`config.mk`:
```
export PLATFORM = ihp-sg13g2
export DESIGN_NAME = rggen_bus_arbiter
export DESIGN_NICKNAME = d
export VERILOG_FILES = /design/src/rtl/rggen_bus_arbiter.sv
export SDC_FILE = /design/constraint.sdc
export NUM_CORES = 1
export LEC_CHECK = 0
export ABC_AREA = 1
export BUFFER_PORTS_ARGS = -buffer_cell sg13g2_buf_4
export CORE_ASPECT_RATIO = 0.6
export CORE_MARGIN = 25
export CORE_UTILIZATION = 36
export CTS_CLUSTER_SIZE = 4
export DETAILED_ROUTE_END_ITERATION = 10
export PLACE_DENSITY = 0.94
export SETUP_SLACK_MARGIN = 0.2
export SLEW_MARGIN = 20
export SYNTH_ARGS = -nofsm -noshare
export SYNTH_HDL_FRONTEND = slang
export SYNTH_SLANG_ARGS = --single-unit
```
`constraint.sdc`:
```
create_clock -name i_clk -period 1.43 [get_ports i_clk]
set_clock_uncertainty 0.2 [all_clocks]
set_input_delay 0.0715 -clock i_clk [delete_from_list [all_inputs] [get_ports i_clk]]
set_output_delay 0.0715 -clock i_clk [all_outputs]
set_load 0.03 [all_outputs]
```
`src/rtl/rggen_bus_arbiter.sv`:
```
// Round-robin arbiter that forwards one of HOSTS register-bus requests to a single downstream bus.
// Optional watchdog: define RGGEN_BUS_ARBITER_TIMEOUT_EN to abort stalled transfers after TIMEOUT_CYCLES.
module rggen_bus_arbiter #(
  parameter int unsigned HOSTS          = 2,
  parameter int unsigned ADDRESS_WIDTH  = 8,
  parameter int unsigned BUS_WIDTH      = 32,
  parameter int unsigned TIMEOUT_CYCLES = 256
) (
  input  logic                           i_clk,
  input  logic                           i_rst_n,
  input  logic [HOSTS-1:0]               i_host_valid,
  input  logic [2*HOSTS-1:0]             i_host_access,
  input  logic [ADDRESS_WIDTH*HOSTS-1:0] i_host_address,
  input  logic [BUS_WIDTH*HOSTS-1:0]     i_host_write_data,
  input  logic [BUS_WIDTH/8*HOSTS-1:0]   i_host_strobe,
  output logic [HOSTS-1:0]               o_host_ready,
  output logic [1:0]                     o_host_status,
  output logic [BUS_WIDTH-1:0]           o_host_read_data,
  output logic [HOSTS-1:0]               o_grant,
  output logic                           o_bus_valid,
  output logic [1:0]                     o_bus_access,
  output logic [ADDRESS_WIDTH-1:0]       o_bus_address,
  output logic [BUS_WIDTH-1:0]           o_bus_write_data,
  output logic [BUS_WIDTH/8-1:0]         o_bus_strobe,
  input  logic                           i_bus_ready,
  input  logic [1:0]                     i_bus_status,
  input  logic [BUS_WIDTH-1:0]           i_bus_read_data
);

  localparam int unsigned IDX_W  = (HOSTS > 1) ? $clog2(HOSTS) : 1;
  localparam int unsigned STRB_W = BUS_WIDTH / 8;

  // Elaboration-time parameter sanity check
  if (HOSTS < 1 || HOSTS > 16 || (BUS_WIDTH % 8) != 0 || TIMEOUT_CYCLES < 2) begin : g_param_check
    $error("rggen_bus_arbiter: illegal parameter combination");
  end

  typedef enum logic {IDLE, BUSY} state_e;

  state_e             state_q, state_d;
  logic [IDX_W-1:0]   idx_q, idx_d;
  logic [IDX_W-1:0]   last_q, last_d;
  logic [HOSTS-1:0]   grant_q, grant_d;

  logic [IDX_W-1:0]   rr_idx;
  logic               rr_found;
  logic               granted_valid;
  logic               bus_valid_c;
  logic               done_c;
  logic               timeout_c;

  // Round robin: first valid host above last_q, else lowest valid host at or below it
  always_comb begin
    rr_found = 1'b0;
    rr_idx   = '0;
    for (int unsigned j = 0; j < HOSTS; j++) begin
      if (!rr_found && i_host_valid[j] && (IDX_W'(j) > last_q)) begin
        rr_found = 1'b1;
        rr_idx   = IDX_W'(j);
      end
    end
    for (int unsigned j = 0; j < HOSTS; j++) begin
      if (!rr_found && i_host_valid[j]) begin
        rr_found = 1'b1;
        rr_idx   = IDX_W'(j);
      end
    end
  end

  // Payload mux of the granted host; zero while idle
  always_comb begin
    granted_valid    = 1'b0;
    o_bus_access     = '0;
    o_bus_address    = '0;
    o_bus_write_data = '0;
    o_bus_strobe     = '0;
    if (state_q == BUSY) begin
      for (int unsigned j = 0; j < HOSTS; j++) begin
        if (idx_q == IDX_W'(j)) begin
          granted_valid    = i_host_valid[j];
          o_bus_access     = i_host_access[j*2+:2];
          o_bus_address    = i_host_address[j*ADDRESS_WIDTH+:ADDRESS_WIDTH];
          o_bus_write_data = i_host_write_data[j*BUS_WIDTH+:BUS_WIDTH];
          o_bus_strobe     = i_host_strobe[j*STRB_W+:STRB_W];
        end
      end
    end
  end

`ifdef RGGEN_BUS_ARBITER_TIMEOUT_EN
  localparam int unsigned CNT_W = $clog2(TIMEOUT_CYCLES);

  logic [CNT_W-1:0] cnt_q, cnt_d;

  // A real bus response on the limit cycle wins over the watchdog
  assign timeout_c = (state_q == BUSY) && granted_valid && !i_bus_ready &&
                     (cnt_q == CNT_W'(TIMEOUT_CYCLES - 1));

  always_comb begin
    cnt_d = cnt_q;
    if (state_q == IDLE) begin
      cnt_d = '0;
    end else if (!i_bus_ready) begin
      cnt_d = cnt_q + CNT_W'(1);
    end
  end

  always_ff @(posedge i_clk or negedge i_rst_n) begin
    if (!i_rst_n) begin
      cnt_q <= '0;
    end else begin
      cnt_q <= cnt_d;
    end
  end
`else
  assign timeout_c = 1'b0;
`endif

  assign bus_valid_c      = (state_q == BUSY) && granted_valid && !timeout_c;
  assign done_c           = bus_valid_c && i_bus_ready;
  assign o_bus_valid      = bus_valid_c;
  assign o_grant          = grant_q;
  assign o_host_ready     = (done_c || timeout_c) ? grant_q : '0;
  assign o_host_status    = done_c ? i_bus_status : (timeout_c ? 2'b10 : 2'b00);
  assign o_host_read_data = done_c ? i_bus_read_data : '0;

  // Next-state logic
  always_comb begin
    state_d = state_q;
    idx_d   = idx_q;
    last_d  = last_q;
    grant_d = grant_q;
    case (state_q)
      IDLE: begin
        if (rr_found) begin
          state_d = BUSY;
          idx_d   = rr_idx;
          grant_d = HOSTS'(1) << rr_idx;
        end
      end
      BUSY: begin
        if (done_c || timeout_c || !granted_valid) begin
          state_d = IDLE;
          last_d  = idx_q;
          grant_d = '0;
        end
      end
      default: begin
        state_d = IDLE;
        grant_d = '0;
      end
    endcase
  end

  always_ff @(posedge i_clk or negedge i_rst_n) begin
    if (!i_rst_n) begin
      state_q <= IDLE;
      idx_q   <= '0;
      last_q  <= IDX_W'(HOSTS - 1);
      grant_q <= '0;
    end else begin
      state_q <= state_d;
      idx_q   <= idx_d;
      last_q  <= last_d;
      grant_q <= grant_d;
    end
  end

endmodule

```
==> results of run 1 <==
cells in the mapped netlist:
library cell,count,area [sq um]
inv_1,51,278
a21oi_1,49,445
o21ai_1,48,435
nor2b_2,30,381
nand2_1,9,65.3
buf_1,8,58.1
buf_2,7,63.5
nor2b_1,7,63.5
dfrbpq_1,5,245
buf_16,3,136
nand2_2,3,32.7
buf_8,2,47.2
nand2b_1,2,18.1
nand3_1,2,18.1
a21oi_2,1,14.5
inv_8,1,18.1
nor2_1,1,7.26
cell families after synthesis:
| logic type | synth area share (%) |
|---|---|
| AND/OR/NAND/NOR | 25.2 |
| flip-flops | 10.5 |
| AO/OA/AOI/OAI | 38.5 |
| buffers and inverters | 25.8 |
timing repair:
item                                    CTS
endpoints found under the setup margin   82
hold buffers                              3
hold endpoints to repair                  7
resized for setup                        86
pin swaps                                 6
setup buffers                             7
through the flow:
stage               hold slack (ps)  setup slack [ps]  utilization [%]  instance area (sq um)
floorplan                     -31.5               283                -                   2330
global placement               71.6               167             86.3                   5390
detailed placement             74.0              69.0             86.3                   5390
CTS                            20.7               121             98.1                   6120
==> summary.txt, run 1 <==
status = aborted with a tool error
Stop stage = global routing
Err = [ERROR DPL-0038] Utilization greater than 100%, impossible to legalize
Synth cell types = 17
largest net degree at the start of global routing = 9
die width = 154 microns
grt repair worst endpoint = o_host_read_data[0]
Synthesis Warnings = 1
Starting Density = 37.3%
CTS H-tree lvls = 1
placed cells = 454
Max Root-Sink Buffers = 2
placer's final routability congestion estimate = 0.631
HPWL after detailed placement = 12900 microns
sequential share of the synthesized area = 10.5%
clk root buf = buf_4
Die Y = 112 microns
WEP type = primary output
synthesized area per cell = 10.2 sq um
port bufs = 215
I/O pins = 216
Post-Synthesis Cells = 229
#FFs+latches synth = 5
Syn Nets = 360
synthesized cell area = 2330 sq um
cts bufs inserted = 3
Clock Sinks = 5
# rows = 16
==> run 2: changes to the inputs <==
--- a/config.mk
+++ b/config.mk
@@ -7,13 +7,10 @@
 export LEC_CHECK = 0
 export ABC_AREA = 1
 export BUFFER_PORTS_ARGS = -buffer_cell sg13g2_buf_4
-export CORE_ASPECT_RATIO = 0.6
 export CORE_MARGIN = 25
-export CORE_UTILIZATION = 36
-export CTS_CLUSTER_SIZE = 4
+export CORE_UTILIZATION = 21
 export DETAILED_ROUTE_END_ITERATION = 10
-export PLACE_DENSITY = 0.94
-export SETUP_SLACK_MARGIN = 0.2
+export PLACE_DENSITY_LB_ADDON = 0.15
 export SLEW_MARGIN = 20
 export SYNTH_ARGS = -nofsm -noshare
 export SYNTH_HDL_FRONTEND = slang
==> summary.txt, run 2 <==
status = complete, but fails checks
failing checks = negative hold slack
WP data arrival = 1080 ps
CP Capture Type = primary output
CP max FO = 8
gr busiest metal = Metal2
Hold Crit Depth = 4
Max Root-Sink Buffers = 2 (unchanged)
initial DRC count = 58
n_diodes = 0
synthesized area per cell = 10.2 sq um (unchanged)
total track usage = 6.85%
commonest cells in the netlist = inv_1 (51), a21oi_1 (49), o21ai_1 (48)
most frequent cells in the layout = buf_4 (221), inv_1 (52), a21oi_1 (49), o21ai_1 (48), nor2b_2 (30)
fin. max-slew vios = 0
Layout Area Growth over Synthesis = 137%
Clock Sinks = 5 (unchanged)
Metal4 WL post-DR = 290 microns
# rows = 27 (+11)
sequential share of the synthesized area = 10.5% (unchanged)
max-fanout violation count = 0
fin nets = 595
Max Freq = 738 MHz
peak ir drop on the vdd network = 5.25 mV
main combinational cell family by area after synthesis = compound AO/OA/AOI/OAI gates
I/O pins = 216 (unchanged)
max FFs per register = 2
Metal2 wire length = 6960 microns
Metal4 usage = 0.247%
Syn Nets = 360 (unchanged)
drt total wl = 13000 microns
Routed Metal3 length = 5720 microns
vias in the first global route = 2076
post-synthesis compound-gate area fraction = 38.5% (unchanged)
post-route ant nets = 0
slowest stage cell, crit path = dfrbpq_2
most common cell after layout, fill and taps aside = buf_4
Clock Latency Late Sink = 160 ps
Post-CTS Setup Bufs = 0 (-7)
Hold Worst Slack = -0.976 ps
top_reg_cell synth = dfrbpq_1
HPWL after detailed placement = 12300 microns (-4.9%)
dominant cells by area after synthesis = a21oi_1 (19%), o21ai_1 (19%), nor2b_2 (16%)
worst path cell trace = buf_1, buf_1, o21ai_1, a21oi_1, buf_4
Core Box Area = 10700 sq um
Die Y = 155 microns (+38%)
Worst Tran Pin Value = 159 ps
cts bufs inserted = 3 (unchanged)
CTS tree = built
P_leak = 0.384 uW
RSZ-0062 raised after global routing = false
GR Metal3 Demand/Resource = 10.7%
placer's final routability congestion estimate = 0.647 (+2.6%)
fillcell total = 655
most common cell in the netlist = inv_1
most frequent CP cell = buf_1
grt ovf = 0
CP Launch Type = flip-flop
post-synthesis simple-gate area fraction = 25.2% (unchanged)
DR vias/cell = 4.52
Reg2Reg Depth = 7
xor/xnor share of the synthesized area = 0% (unchanged)
Post-Route Setup TNS = 0 ps
share of layout cells above drive strength 1 = 57.2%
Post-route DRC = 0
die area = 24100 sq um
Synth cell types = 17 (unchanged)
clk root buf = buf_4
Tcrit/Tclk final = 94.7%
Pwr per Cell Area = 584 nW/um^2
Synthesis Warnings = 1 (unchanged)
initial antenna violation count = 0
first-pass GRT wire length = 17400 microns
port bufs = 215 (unchanged)
Starting Density = 21.8% (-15 points)
path type of the worst setup path = flip-flop to primary output
number of max-cap violations = 0
Min-Delay Path Class = primary input to flip-flop
post-synth top area share = 19.1% (unchanged)
fin crit period = 1350 ps
die width = 155 microns (+0.96%)
tap cells = 0
#FFs+latches synth = 5 (unchanged)
clk slew on worst S/H paths = 30 ps
cell taking the most area after synthesis = a21oi_1
post-synthesis mux area share = 0% (unchanged)
vias = 2092
CTS H-tree lvls = 1 (unchanged)
CP max stage delay = 250 ps
Post-Synthesis Cells = 229 (unchanged)
Max-slew headroom = 93.6%
final hold violations = 2
synthesized cell area = 2330 sq um (unchanged)
WL per Instance = 28.0 microns
CP required = 1160 ps
setup violators final = 0
GR Metal2 Demand/Resource = 17.2%
drt first pass iters = 4
largest net degree at the start of global routing = 9
## run 2: cell counts after synthesis
No cell type changed its count.
## run 2: where the power goes
| group | internal [uW] | total, uW | switching [uW] |
|---|---|---|---|
| Clock | 78.4 | 116 | 37.2 |
| Sequential | 279 | 322 | 43.1 |
| Combinational | 1190 | 2770 | 1590 |
## run 2: area by class of cell
cell class                 instances  area, sq um  share of cell area (%)
multi-input combinational        152         1480                    26.9
sequential                         5          247                    4.49
clock inverter                     1         5.44                  0.0989
clock buffer                       3         43.5                   0.792
inverter                          52          296                    5.38
timing repair buffer             250         3430                    62.3
## run 2: timing repair
action | 4_1_cts | 5_1_grt
endpoints found under the setup margin | 25 | 15
hold endpoints to repair | 6 | 0
hold buffers | 2 | 0
gates resized for setup | 2 | 5
cloned | 0 | 0
## run 2: worst paths after layout
kind | from | end | slack (ps)
setup / recovery | idx_q | o_bus_access[1] | 80
hold / removal | i_host_valid[0] | idx_q | -1
setup reg to reg | idx_q | o_grant[0] | 350
hold reg to reg | o_grant[1] | o_grant[1] | 110
max in group asynchronous | i_rst_n | state_q | 720
min in group asynchronous | i_rst_n | o_grant[1] | 290
## run 2: logic make-up (layout without fill, tap and decap cells)
logic type | Yosys count | in the layout
compound gates | 98 | 98
simple gates | 54 | 54
flops | 5 | 5
buf+inv | 72 | 306
## run 2: worst max-delay path, delay by kind of cell, from the launching register on
family                 cells  cell delay [ps]
AO/OA/AOI/OAI              2              170
buffers and inverters      3              500
flip-flops                 1              250
## run 2: routing by layer
layer | vias to the layer above | share of wire [%]
Metal1 | 1190 | -
Metal2 | 876 | 54
Metal3 | 26 | 44
Metal4 | 0 | 2.2
Metal5 | - | 0
## run 2: stage by stage
stage / instance area (sq um) / setup WS (ps) / total power [uW] / instances / util [%]
after floorplan: 2330 / 283 / 1880 / 229 / -
after global placement: 5400 / 179 / 3090 / 457 / 50.6
after detailed placement: 5400 / 115 / 3100 / 457 / 50.6
after CTS: 5490 / 60.6 / 3230 / 463 / 51.4
after global routing: 5500 / 0.478 / 3420 / 463 / 51.5
final: 5500 / 75.8 / 3210 / 463 / 51.5
(Power assumes the default switching activity.)
